### src/rtl/band_read_sequencer.sv
// LED band read sequencer: on col_start fetches one column of band memory in
// address order and streams it out through a small FWFT FIFO with credit-gated reads.
module band_read_sequencer #(
   parameter int ADDR_W        = 15,
   parameter int COL_W         = 9,
   parameter int BYTES_PER_COL = 64,
   parameter int RD_LAT        = 1,
   parameter int FIFO_DEPTH    = 4
) (
   input  logic              clk,
   input  logic              rst,
   input  logic              col_start,
   input  logic [COL_W-1:0]  col_idx,
   output logic              read,
   output logic [ADDR_W-1:0] r_addr,
   input  logic [7:0]        r_data,
   output logic [7:0]        out_data,
   output logic              out_valid,
   input  logic              out_ready,
   output logic              out_last,
   output logic              busy,
   output logic              done,
   output logic              overrun
);
   localparam int BW = $clog2(BYTES_PER_COL);
   localparam int PW = $clog2(FIFO_DEPTH);
   localparam int CW = $clog2(FIFO_DEPTH + RD_LAT + 1) + 1;

   if (COL_W + BW != ADDR_W) begin : g_bad_addr_w
      $error("band_read_sequencer: COL_W + log2(BYTES_PER_COL) must equal ADDR_W");
   end
   if ((RD_LAT < 1) || (RD_LAT > 3)) begin : g_bad_rd_lat
      $error("band_read_sequencer: RD_LAT must be 1..3");
   end
   if ((FIFO_DEPTH < RD_LAT + 1) || ((1 << PW) != FIFO_DEPTH)) begin : g_bad_depth
      $error("band_read_sequencer: FIFO_DEPTH must be a power of two >= RD_LAT+1");
   end

   typedef enum logic [1:0] {IDLE, FETCH, DRAIN} state_t;

   state_t            state_q, state_d;
   logic [COL_W-1:0]  col_q, col_d;
   logic [BW-1:0]     byte_cnt_q, byte_cnt_d;
   logic [RD_LAT-1:0] infl_q, infl_d;
   logic [RD_LAT-1:0] infl_last_q, infl_last_d;
   logic [PW-1:0]     wr_ptr_q, wr_ptr_d;
   logic [PW-1:0]     rd_ptr_q, rd_ptr_d;
   logic [CW-1:0]     cnt_q, cnt_d;
   logic [8:0]        fifo_mem [FIFO_DEPTH];

   logic              emerge, emerge_last, fifo_empty;
   logic              pop, wr_en, rd_en, can_issue;
   logic [8:0]        head;
   logic [CW-1:0]     infl_cnt, occ;

   // FIFO head falls through from the returning read when the buffer is empty,
   // so a byte can leave in the same cycle it comes back from memory.
   always_comb begin
      emerge      = infl_q[RD_LAT-1];
      emerge_last = infl_last_q[RD_LAT-1];
      fifo_empty  = (cnt_q == '0);
      out_valid   = !fifo_empty || emerge;
      head        = fifo_empty ? {emerge_last, r_data} : fifo_mem[rd_ptr_q];
      out_data    = out_valid ? head[7:0] : 8'h00;
      out_last    = out_valid & head[8];
      pop         = out_valid & out_ready;
      wr_en       = emerge & !(fifo_empty & pop);
      rd_en       = pop & !fifo_empty;
      wr_ptr_d    = wr_en ? wr_ptr_q + PW'(1) : wr_ptr_q;
      rd_ptr_d    = rd_en ? rd_ptr_q + PW'(1) : rd_ptr_q;
      cnt_d       = cnt_q + CW'(wr_en) - CW'(rd_en);
   end

   // Credits: everything buffered or still in flight, less this cycle's pop,
   // must leave room for one more byte before a read may issue.
   always_comb begin
      infl_cnt = '0;
      for (int i = 0; i < RD_LAT; i++) begin
         infl_cnt = infl_cnt + CW'(infl_q[i]);
      end
      occ       = cnt_q + infl_cnt - CW'(pop);
      can_issue = (occ < CW'(FIFO_DEPTH));
   end

   always_comb begin
      state_d    = state_q;
      col_d      = col_q;
      byte_cnt_d = byte_cnt_q;
      read       = 1'b0;
      done       = 1'b0;
      overrun    = 1'b0;
      unique case (state_q)
         IDLE: begin
            if (col_start) begin
               col_d      = col_idx;
               byte_cnt_d = '0;
               state_d    = FETCH;
            end
         end
         FETCH: begin
            overrun = col_start;
            if (can_issue) begin
               read       = 1'b1;
               byte_cnt_d = byte_cnt_q + BW'(1);
               if (byte_cnt_q == '1) state_d = DRAIN;
            end
         end
         DRAIN: begin
            overrun = col_start;
            if (pop && out_last) begin
               done    = 1'b1;
               state_d = IDLE;
            end
         end
         default: state_d = IDLE;
      endcase
   end

   always_comb begin
      infl_d      = (infl_q << 1) | RD_LAT'(read);
      infl_last_d = (infl_last_q << 1) | RD_LAT'(read && (byte_cnt_q == '1));
   end

   assign r_addr = {col_q, byte_cnt_q};
   assign busy   = (state_q != IDLE);

   always_ff @(posedge clk or posedge rst) begin
      if (rst) begin
         state_q     <= IDLE;
         col_q       <= '0;
         byte_cnt_q  <= '0;
         infl_q      <= '0;
         infl_last_q <= '0;
         wr_ptr_q    <= '0;
         rd_ptr_q    <= '0;
         cnt_q       <= '0;
      end else begin
         state_q     <= state_d;
         col_q       <= col_d;
         byte_cnt_q  <= byte_cnt_d;
         infl_q      <= infl_d;
         infl_last_q <= infl_last_d;
         wr_ptr_q    <= wr_ptr_d;
         rd_ptr_q    <= rd_ptr_d;
         cnt_q       <= cnt_d;
      end
   end

   always_ff @(posedge clk) begin
      if (wr_en) fifo_mem[wr_ptr_q] <= {emerge_last, r_data};
   end

endmodule

### config.mk
export PLATFORM = asap7
export DESIGN_NAME = band_read_sequencer
export DESIGN_NICKNAME = d
export VERILOG_FILES = /design/src/rtl/band_read_sequencer.sv
export SDC_FILE = /design/constraint.sdc
export NUM_CORES = 1
export LEC_CHECK = 0
export BUFFER_PORTS_ARGS = -buffer_cell BUFx2_ASAP7_75t_R
export CAP_MARGIN = 40
export CORE_ASPECT_RATIO = 1.2
export CORE_UTILIZATION = 40
export CORNER = BC
export CTS_CLUSTER_DIAMETER = 5
export DETAILED_ROUTE_END_ITERATION = 10
export PLACE_DENSITY_LB_ADDON = 0.15
export SLEW_MARGIN = 20
export SYNTH_ARGS = -nofsm -noshare
export SYNTH_HDL_FRONTEND = slang
export SYNTH_SLANG_ARGS = --single-unit
### constraint.sdc
# times in ps, capacitances in fF
create_clock -name clk -period 386 [get_ports clk]
set_clock_uncertainty 15 [all_clocks]
set_input_delay 77.2 -clock clk [delete_from_list [all_inputs] [get_ports clk]]
set_output_delay 77.2 -clock clk [all_outputs]
set_load 0.5 [all_outputs]
==> flow_summary.rst, run 1 <==
.. list-table::
   :header-rows: 1

   * - Metric
     - Value
   * - Number of H-tree levels
     - 3
   * - Max frequency
     - 2850 MHz
   * - Final count of pins violating max slew
     - 0
   * - Port Buffers
     - a little under 50
   * - Status
     - complete, no violations
   * - Startpoint types
     - flip-flop
   * - FF+latch count, synth
     - 63
   * - CTS tree
     - done
   * - Wire length per cell after detailed routing
     - 1.69 um
   * - Peak supply drop
     - 6140 uV
   * - Clock period minus final worst setup slack
     - 351 ps
   * - Crit share post-route
     - 90.9%
   * - Post-cts hold buffer count
     - 0
   * - Final worst setup slack
     - 35.1 ps
   * - Final net count
     - 461
   * - Worst hold path stage count
     - 2
   * - Via density
     - 6.33
   * - Post-route standard cell area excluding fillers
     - 55.3 um^2
   * - Static Leak
     - just under 0.03 uW
   * - Clock root buffer
     - BUFx4
   * - Clock-pin slew on the worst setup and hold paths
     - 16 ps
   * - Number of core rows
     - 44
   * - Share of post-route cells with drive strength above 1
     - a little over a third
   * - End of the worst hold path
     - fifo_mem[3][7]$_DFFE_PP_
   * - Hold Worst Slack
     - 30.3 ps
   * - Number of global-route vias before repair
     - 3,120
   * - Cts bufs inserted
     - 9
   * - Leading cell type in the layout, fill and taps excluded
     - OA21x2
   * - Max_cap viols
     - 0
   * - Drt first pass iters
     - 3
   * - Post-route DRC violation count
     - 0
   * - Count of nets left with antenna violations after detail routing
     - 0
   * - Instance area after placement
     - 53.7 um^2
   * - Clock Tree Buf Depth
     - 2
   * - Post-Route Setup TNS
     - 0 ps
   * - R2R Path End
     - byte_cnt_q[1]$_DFFE_PP0P_
   * - Data required time of the worst path
     - 294 ps
   * - Setup-violating endpoint count in the final report
     - 0
   * - Routed via count
     - 3,373
   * - Die area
     - 170 um^2
   * - Maximum fanout along the worst path
     - 10
   * - Post-synthesis cell count
     - 374
   * - DR iter-0 viols
     - 94
   * - Die height
     - 14.1 um
   * - Data arrival time of the critical path
     - about 260 ps
   * - Top library cells by usage in the layout, fill and taps aside
     - OA21x2, NAND2x1, BUFx2
   * - Library cells used by synthesis
     - 30
   * - Tightest Pin Transition
     - between 90 and 100 ps
   * - Clock Sinks
     - 63
   * - Final WL
     - 900 um
   * - Placer Congestion
     - around 0.51
   * - Endpoint kind of the worst setup timing path
     - primary output
   * - Final core utilization
     - 46.3%
   * - First-pass GRT wire length
     - approximately 1500 um
   * - Worst skew pair latency
     - about 47 ps
   * - Total I/O pin count
     - 50
   * - Post-CTS resize count
     - 0
   * - FF-to-FF path depth
     - 5
   * - RSZ-0062 raised after global routing
     - false
   * - Sequential area share after synthesis
     - between 40% and 50%
   * - Largest net degree at the start of global routing
     - 22
   * - Final hold violation count
     - 0
   * - Worst Setup Path Type
     - flip-flop to primary output
   * - Initial Utilization
     - about two fifths
   * - Area delta synth->final
     - 13.5%
   * - Core Area
     - roughly 120 um^2
   * - Worst flop-to-flop path startpoint
     - emerge$_DFF_PP0_
   * - Max-Slew Margin vs Limit
     - 70.9%
   * - Pwr per Cell Area
     - 27,600 mW/mm^2
   * - Class of the most critical hold timing path
     - flip-flop to flip-flop
   * - DIE WIDTH
     - between 10 and 15 um
   * - Setup bufs post-CTS
     - 0
   * - YS warnings
     - 1
   * - Grt ovf
     - 0
   * - Reg-to-reg slack, setup
     - between 100 and 150 ps
   * - Beginning of the worst hold path
     - fifo_mem[3][7]$_DFFE_PP_
   * - Final antenna diode count
     - 0
   * - Total track usage
     - 6.78%
   * - HPWL after DPL
     - 640 um
   * - DP Worst Slack
     - 85.5 ps
   * - Avg Cell Area, Syn
     - 0.130 um^2
   * - Cell area after synthesis
     - roughly 49 um^2
[final cells by class]
| type | count | area [um^2] |
|---|---|---|
| clock inverters | 5 | 0.394 |
| well taps | 88 | 2.57 |
| clock buffers | 11 | 1.15 |
| fillers | 666 | 64.0 |
| multi-input cells | 239 | 23.1 |
| tie cells | 27 | 1.18 |
| flip-flops and latches | 63 | 20.7 |
| repair buffers | 53 | 4.07 |
| inverters | 47 | 2.06 |
[per-stage QoR]
stage / std cells / total power [uW]
after global placement: 516 / 1360
after CTS: 533 / 1530
after detailed placement: 517 / 1360
final: 533 / 1520
after global routing: 533 / 1590
after floorplan: 400 / 1260
[per-layer routing]
layer | GRT usage (%) | routed length, um | vias up
M7 | 0 | 0 | -
M6 | 0 | 0 | 0
M5 | 3.12 | 40 | 0
M4 | 1.83 | 42 | 50
M3 | 13.1 | 436 | 115
M2 | 15.2 | 381 | 1867
M1 | - | - | 1341
[power by group]
| part | total [uW] | internal (uW) | switching [uW] |
|---|---|---|---|
| clock | 172 | 75.3 | 97.1 |
| combinational | 777 | 448 | 329 |
| sequential | 574 | 456 | 118 |
[synthesized netlist by cell type]
cell type	number	area (um^2)
OAI22x1	1	0.146
AND2x2	10	0.875
OR4x1	3	0.306
BUFx12f	2	0.525
TIEHIx1	1	0.0437
OR3x2	2	0.204
XNOR2x2	4	0.642
BUFx4f	2	0.233
NAND3x1	2	0.321
DFFASRHQNx1	27	10.2
OR2x2	5	0.437
NAND2x1	49	4.29
AO211x2	1	0.233
AO221x1	1	0.146
OA211x2	14	1.63
BUFx2	12	0.875
AO21x1	34	2.97
OA21x2	53	5.41
BUFx3	1	0.0875
AND4x1	1	0.102
AND3x1	17	1.49
AO32x1	1	0.117
DFFHQNx1	36	10.5
OR3x1	17	1.49
AND5x1	3	0.350
INVx1	47	2.06
OAI21x1	3	0.350
NOR2x2	1	0.146
NOR2x1	17	1.49
BUFx6f	7	1.02
[logic make-up (layout without fill, tap and decap cells)]
family | Yosys count | in the layout | synth area share [%]
other | 1 | 27 | 0.0898
buffers and inverters | 71 | 116 | 9.85
xor gates and xnor gates | 4 | 4 | 1.32
AOI/OAI and AO/OA | 108 | 108 | 22.6
DFF | 63 | 63 | 42.6
and+or+nand+nor | 127 | 127 | 23.6
[state kept, by name, summed over array words and instances, names as in the netlist]
register and cells:
state_q 2, rd_ptr_q 2, emerge_last 1, byte_cnt_q 6, wr_ptr_q 2, col_q 9
emerge 1, fifo_mem 36, cnt_q 4
[critical path: stages (launching register included)]
cell	delay (ps)
DFFASRHQNx1	65
INVx1	33
OA211x2	39
AO21x1	19
OA211x2	26
AND2x2	16
BUFx2	12
[worst max-delay path by stage]
stage               cells past startpoint                     from   end  slack [ps]
finish                                  6  rd_ptr_q[1]$_DFFE_PP0P_  done          35
global route                            6  rd_ptr_q[1]$_DFFE_PP0P_  done          24
CTS                                     6  rd_ptr_q[1]$_DFFE_PP0P_  done          33
detailed placement                      6  rd_ptr_q[1]$_DFFE_PP0P_  done          86
global placement                        6  rd_ptr_q[1]$_DFFE_PP0P_  done          89
floorplan                               6  rd_ptr_q[1]$_DFFE_PP0P_  done         127
Power figures use the tool's default switching activity.
==> inputs of run 2 (changes only) <==
--- a/config.mk
+++ b/config.mk
@@ -8,7 +8,7 @@
 export BUFFER_PORTS_ARGS = -buffer_cell BUFx2_ASAP7_75t_R
 export CAP_MARGIN = 40
 export CORE_ASPECT_RATIO = 1.2
-export CORE_UTILIZATION = 40
+export CORE_UTILIZATION = 57
 export CORNER = BC
 export CTS_CLUSTER_DIAMETER = 5
 export DETAILED_ROUTE_END_ITERATION = 10
==> run 2 against run 1 <==
First-iteration DRC count decreased by 16%. Setup slack improved by 0.48 ps. Cell count decreased by 2.6%. Critical path depth unchanged. Sequential power about the same. Power decreased by 0.47%. Largest power group unchanged.
==> flow_summary.rst, run 2 (synthesized netlist as in run 1, its figures left out) <==
.. list-table::
   :header-rows: 1

   * - Metric
     - Value
   * - Status
     - complete, no violations
   * - Most prevalent standard cell on the critical path
     - OA211x2
   * - Total I/O pin count
     - 50 (unchanged)
   * - Register with the most flip-flops
     - fifo_mem
   * - Layout Cells excl Fill
     - 519 (-2.6%)
   * - DR iter-0 viols
     - 79 (-16%)
   * - Crit-path slowest cell
     - DFFASRHQNx1
   * - Post-CTS resize count
     - 0 (unchanged)
   * - HPWL after DPL
     - 601 um (-6.0%)
   * - Peak supply drop
     - 5840 uV (-4.9%)
   * - Setup-violating endpoint count in the final report
     - 0 (unchanged)
   * - Placed cell count
     - 502 (-2.9%)
   * - Cts bufs inserted
     - 9 (unchanged)
   * - Die height
     - 12.1 um (-14%)
   * - Final WL
     - 835 um (-7.2%)
   * - Number of H-tree levels
     - 3 (unchanged)
   * - Clock Sinks
     - 63 (unchanged)
   * - Post-cts hold buffer count
     - 0 (unchanged)
   * - Final core utilization
     - 65.6% (+19 points)
   * - Placer Congestion
     - 0.534 (+4.4%)
   * - Crit share post-route
     - 90.8% (-0.12 points)
   * - Data arrival time of the critical path
     - 258 ps (about the same)
   * - Max_cap viols
     - 0 (unchanged)
   * - Final net count
     - 461 (unchanged)
   * - Number of core rows
     - 37 (-16%)
   * - Via density
     - 6.50 (+2.7%)
   * - Total track usage
     - 8.59% (+1.8 points)
   * - Worst skew pair latency
     - 46 ps (about the same)
   * - Routed via count
     - 3,374 (+0.030%)
   * - Share of post-route cells with drive strength above 1
     - 35.7% (unchanged)
   * - Post-Route Setup TNS
     - 0 ps (unchanged)
   * - Core Area
     - 83.6 um^2 (-30%)
   * - Pwr per Cell Area
     - 27,700 mW/mm^2 (+0.35%)
   * - Area delta synth->final
     - 12.6%
   * - M4 wire len
     - 54 um (+29%)
   * - RSZ-0062 raised after global routing
     - false
   * - Setup bufs post-CTS
     - 0 (unchanged)
   * - DIE WIDTH
     - 10.4 um (-14%)
   * - Final count of pins violating max slew
     - 0 (unchanged)
   * - CTS tree
     - done
   * - Worst Setup Path Type
     - flip-flop to primary output
   * - Clock period minus final worst setup slack
     - 350 ps (-0.482 ps)
   * - Drt first pass iters
     - 4 (+1)
   * - Initial Utilization
     - 58.3% (+17 points)
   * - Grt ovf
     - 0 (unchanged)
   * - Fillers
     - 470 (-29%)
   * - Max reg flops
     - 36 (unchanged)
   * - Static Leak
     - 0.0295 uW (-0.20%)
   * - Largest net degree at the start of global routing
     - 28 (+27%)
   * - Post-route DRC violation count
     - 0 (unchanged)
   * - Clock root buffer
     - BUFx2
   * - Max-Slew Margin vs Limit
     - 70.0% (-0.95 points)
   * - Port Buffers
     - 49 (unchanged)
   * - Number of global-route vias before repair
     - 3,191 (+2.3%)
   * - Chain of cells forming the critical path
     - INVx1 -> OA211x2 -> AO21x1 -> OA211x2 -> AND2x2 -> BUFx2
   * - Final antenna diode count
     - 0 (unchanged)
   * - Maximum fanout along the worst path
     - 10 (unchanged)
   * - Class of the most critical hold timing path
     - input port to asynchronous set/reset pin
   * - Routed M3 length
     - 413 um (-5.3%)
   * - Biggest cell delay along the critical path
     - 66 ps (about the same)
   * - Leading cell type in the layout, fill and taps excluded
     - BUFx2
   * - Wire length per cell after detailed routing
     - 1.61 um (-4.7%)
   * - Wl on M2
     - 327 um (-14%)
   * - Biggest registers after layout
     - fifo_mem x36, col_q x9, byte_cnt_q x6
   * - Final hold violation count
     - 0 (unchanged)
   * - Count of nets left with antenna violations after detail routing
     - 0 (unchanged)
   * - Top library cells by usage in the layout, fill and taps aside
     - BUFx2, OA21x2, NAND2x1
   * - Clock Tree Buf Depth
     - 2 (unchanged)
   * - First-pass GRT wire length
     - 1400 um (-5.8%)
   * - Max frequency
     - 2850 MHz (+0.14%)
   * - Clock-pin slew on the worst setup and hold paths
     - 22 ps (+6 ps)
   * - Startpoint types
     - flip-flop
   * - Data required time of the worst path
     - 294 ps (about the same)
   * - Die area
     - 127 um^2 (-26%)
   * - Endpoint kind of the worst setup timing path
     - primary output
   * - Tightest Pin Transition
     - 96.1 ps (+3.05 ps)
## run 2: changes by cell type in the layout (fill, tap and decap cells not counted), sizes merged
cell  previous run  this run
BUF             64        67
INV             52        49
## run 2: routing by layer
metal	share of wire (%)	vias to the layer above	GRT usage (%)
M1	-	1341	-
M2	39	1841	18.3
M3	49	148	17.1
M4	6.5	44	2.22
M5	4.9	0	4.55
M6	0	0	0
M7	0	-	0
## run 2: area by class of cell
cell class              instances  area, um^2  area share [%]
clock buffers                  14        1.39            2.53
clock inverters                 2       0.146           0.266
inverters                      47        2.06            3.75
multi-input cells             239        23.1            42.2
flip-flops and latches         63        20.7            37.8
well taps                      74        2.16            3.94
tie cells                      27        1.18            2.15
repair buffers                 53        4.04            7.37
## run 2: final timing paths
check                      cells past startpoint  slack (ps)                startpoint                         to
min                                            2          29                       rst     state_q[0]$_DFFE_PP0P_
max reg2reg                                    5         142          emerge$_DFF_PP0_  byte_cnt_q[1]$_DFFE_PP0P_
max                                            6          36   rd_ptr_q[1]$_DFFE_PP0P_                       done
min in group clk                               2          31  fifo_mem[0][5]$_DFFE_PP_   fifo_mem[0][5]$_DFFE_PP_
max in group asynchronous                      3         272                       rst    rd_ptr_q[1]$_DFFE_PP0P_
min reg2reg                                    2          31  fifo_mem[0][5]$_DFFE_PP_   fifo_mem[0][5]$_DFFE_PP_
## run 2: report_power, final
part / internal, uW / switching (uW)
registers: 454 / 118
logic: 448 / 327
clock network: 80.6 / 87.9
total: 983 / 533
## run 2: worst max-delay path: cells and delay by family (launching register included)
family,cells,cell delay [ps]
buffers and inverters,2,45
AND/OR/NAND/NOR,1,17
AO/OA/AOI/OAI,3,84
flip-flops,1,66
## run 2: per-stage QoR
step                hold WS, ps  cell area [um^2]  power (uW)  worst slack (ps)
detailed placement         30.0              53.1        1360              87.7
CTS                        30.6              54.6        1520              34.4
finish                     28.9              54.8        1520              35.5
global route               26.3              54.8        1570              23.9
floorplan                  28.7              49.8        1260               127
global placement           30.0              53.1        1350              91.3
==> inputs of run 3 (changes only) <==
--- a/config.mk
+++ b/config.mk
@@ -7,7 +7,7 @@
 export LEC_CHECK = 0
 export BUFFER_PORTS_ARGS = -buffer_cell BUFx2_ASAP7_75t_R
 export CAP_MARGIN = 40
-export CORE_ASPECT_RATIO = 1.2
+export CORE_ASPECT_RATIO = 0.6
 export CORE_UTILIZATION = 57
 export CORNER = BC
 export CTS_CLUSTER_DIAMETER = 5
==> run 3 against run 2 <==
Count of clock-buffer cells in the layout shrank 2. Sequential share of layout area grew 0.050 points. Sequential cell count is the same. Sequential power is essentially flat. Combinational power grew 2%. Via count grew 1.8%. Critical path depth is the same. Power grew 3.8%. Cell count shrank 4.0%. Non-clock buffer count grew 1. Critical path type unchanged. Critical endpoint unchanged. Largest cell class unchanged. Largest power group unchanged.
==> flow_summary.rst, run 3 (synthesized netlist as in run 1, its figures left out) <==
.. list-table::
   :header-rows: 1

   * - Metric
     - Value
   * - Drt first pass iters
     - 3 (-1)
   * - Initial Utilization
     - 58.4% (+0.15 points)
   * - Reg-to-reg slack, setup
     - 149 ps (+7 ps)
   * - Setup bufs post-CTS
     - 0 (unchanged)
   * - Max reg flops
     - 36 (unchanged)
   * - Area occupied by multi-input gates
     - 23.1 um^2 (unchanged)
   * - Cts bufs inserted
     - 9 (unchanged)
   * - Class of the most critical hold timing path
     - input port to asynchronous set/reset pin
   * - Wire length per cell after detailed routing
     - 1.77 um (+9.7%)
   * - Final WL
     - 879 um (+5.3%)
   * - Data arrival time of the critical path
     - 257 ps (about the same)
   * - Max-Slew Margin vs Limit
     - 76.0% (+6.0 points)
   * - Biggest registers after layout
     - fifo_mem x36, col_q x9, byte_cnt_q x6
   * - GR Layer Usage M3
     - 13.8% (-3.4 points)
   * - Clock root buffer
     - BUFx4
   * - Largest net degree at the start of global routing
     - 28 (unchanged)
   * - Count of nets left with antenna violations after detail routing
     - 0 (unchanged)
   * - Most prevalent standard cell on the critical path
     - OA211x2
   * - Layout Cells excl Fill
     - 498 (-4.0%)
   * - Post-CTS resize count
     - 0 (unchanged)
   * - Pwr per Cell Area
     - 28,700 mW/mm^2 (+4.0%)
   * - Clock period minus final worst setup slack
     - 349 ps (-0.956 ps)
   * - Routed M3 length
     - 355 um (-14%)
   * - Top library cells by usage in the layout, fill and taps aside
     - OA21x2, NAND2x1, BUFx2
   * - Total track usage
     - 8.71% (+0.13 points)
   * - Biggest cell delay along the critical path
     - 65 ps (about the same)
   * - Register with the most flip-flops
     - fifo_mem
   * - Crit share post-route
     - 90.5% (-0.25 points)
   * - Core Area
     - 83.4 um^2 (-0.26%)
   * - Leading cell type in the layout, fill and taps excluded
     - OA21x2
   * - HPWL after DPL
     - 627 um (+4.3%)
   * - Wl on M2
     - 400 um (+22%)
   * - Number of global-route vias before repair
     - 2,976 (-6.7%)
   * - Die area
     - 128 um^2 (+0.84%)
   * - Final net count
     - 462 (+0.22%)
   * - Global routing usage on M4
     - 3.27% (+1.1 points)
   * - RSZ-0062 raised after global routing
     - false
   * - Share of post-route cells with drive strength above 1
     - 35.7% (-0.080 points)
   * - Setup-violating endpoint count in the final report
     - 0 (unchanged)
   * - Clock Tree Buf Depth
     - 2 (unchanged)
   * - M4 wire len
     - 95 um (+76%)
   * - Storage element area
     - 20.7 um^2 (unchanged)
   * - Final antenna diode count
     - 0 (unchanged)
   * - Final hold violation count
     - 0 (unchanged)
   * - DR iter-0 viols
     - 53 (-33%)
   * - Static Leak
     - 0.0302 uW (+2.2%)
   * - Startpoint types
     - flip-flop
   * - Routed via count
     - 3,436 (+1.8%)
   * - Max_cap viols
     - 0 (unchanged)
   * - Peak supply drop
     - 5140 uV (-12%)
   * - Post-route DRC violation count
     - 0 (unchanged)
   * - Crit-path slowest cell
     - DFFASRHQNx1
   * - First-pass GRT wire length
     - 1430 um (+2.1%)
   * - Maximum fanout along the worst path
     - 10 (unchanged)
   * - Port Buffers
     - 49 (unchanged)
   * - Number of H-tree levels
     - 3 (unchanged)
   * - Tightest Pin Transition
     - 76.9 ps (-19.2 ps)
   * - Post-route standard cell area excluding fillers
     - 54.8 um^2 (-0.13%)
   * - Chain of cells forming the critical path
     - INVx1 -> OA211x2 -> AO21x1 -> OA211x2 -> AND2x2 -> BUFx2
   * - Via density
     - 6.90 (+6.1%)
   * - DIE WIDTH
     - 13.9 um (+33%)
   * - Worst Setup Path Type
     - flip-flop to primary output
   * - Instance area after placement
     - 52.5 um^2 (-1.0%)
   * - Post-Route Setup TNS
     - 0 ps (unchanged)
   * - CTS tree
     - done
   * - Final Power
     - 1570 uW (+3.8%)
   * - Number of core rows
     - 26 (-30%)
   * - Clock-pin slew on the worst setup and hold paths
     - 16 ps (-6 ps)
   * - Routing usage on M2
     - 23.5% (+5.2 points)
   * - Status
     - complete, no violations
   * - Post-cts hold buffer count
     - 0 (unchanged)
   * - Max frequency
     - 2860 MHz (+0.27%)
   * - Busiest layer in global routing
     - M2
   * - Data required time of the worst path
     - 294 ps (about the same)
   * - Clock Sinks
     - 63 (unchanged)
   * - Worst skew pair latency
     - 46 ps (about the same)
   * - Grt ovf
     - 0 (unchanged)
   * - Placer Congestion
     - 0.568 (+6.4%)
   * - Endpoint kind of the worst setup timing path
     - primary output
   * - Fillers
     - 467 (-0.64%)
   * - Die height
     - 9.16 um (-24%)
   * - Hold Worst Slack
     - 29.8 ps (+0.938 ps)
   * - Total I/O pin count
     - 50 (unchanged)
   * - Final count of pins violating max slew
     - 0 (unchanged)
   * - Area delta synth->final
     - 12.4%
   * - Placed cell count
     - 481 (-4.2%)
==> run 3: cell types whose count changed in the layout (fill, tap and decap cells not counted) <==
cell / delta
BUFx4f: +1
INVx6: +1
BUFx24: +1
BUFx3: +1
BUFx2: -11
BUFx8: -2
INVx1: +1
BUFx4: +9
==> run 3: metrics by stage <==
step,utilization [%],worst slack [ps]
after floorplan,-,127
after global placement,63.0,92.6
after detailed placement,63.0,88.9
after CTS,65.4,37.4
after global routing,65.7,26.5
final,65.7,36.5
==> run 3: critical path: cells and delay by family, from the launching register on <==
family                 cells  cell delay, ps
AOI/OAI and AO/OA          3              83
buffers and inverters      2              46
and+or+nand+nor            1              16
DFF                        1              65
==> run 3: path summary, 6_finish.rpt <==
kind	cells past startpoint	startpoint	end
min	2	rst	col_q[2]$_DFFE_PP0P_
max	6	rd_ptr_q[1]$_DFFE_PP0P_	done
max in group asynchronous	3	rst	cnt_q[2]$_DFF_PP0_
min in group clk	2	fifo_mem[0][5]$_DFFE_PP_	fifo_mem[0][5]$_DFFE_PP_
max reg2reg	5	cnt_q[1]$_DFF_PP0_	fifo_mem[3][7]$_DFFE_PP_
min reg2reg	2	fifo_mem[0][5]$_DFFE_PP_	fifo_mem[0][5]$_DFFE_PP_
==> run 3: metal layers <==
layer | vias up | share of wire [%]
M7 | - | 0
M6 | 0 | 0
M5 | 0 | 3.2
M4 | 47 | 11
M3 | 208 | 40
M2 | 1838 | 46
M1 | 1343 | -
==> run 3: final cells by class <==
cell class,instances,area share [%]
multi-input combinational,239,42.3
inverter,47,3.75
tap,52,2.77
sequential,63,37.9
tie,27,2.16
clock buffer,12,3.12
clock inverter,4,0.559
timing repair buffer,54,7.53
==> run 3: power breakdown <==
part	internal, uW	switching (uW)
Clock	119	96.0
Combinational	450	338
Sequential	456	115
Total	1020	549
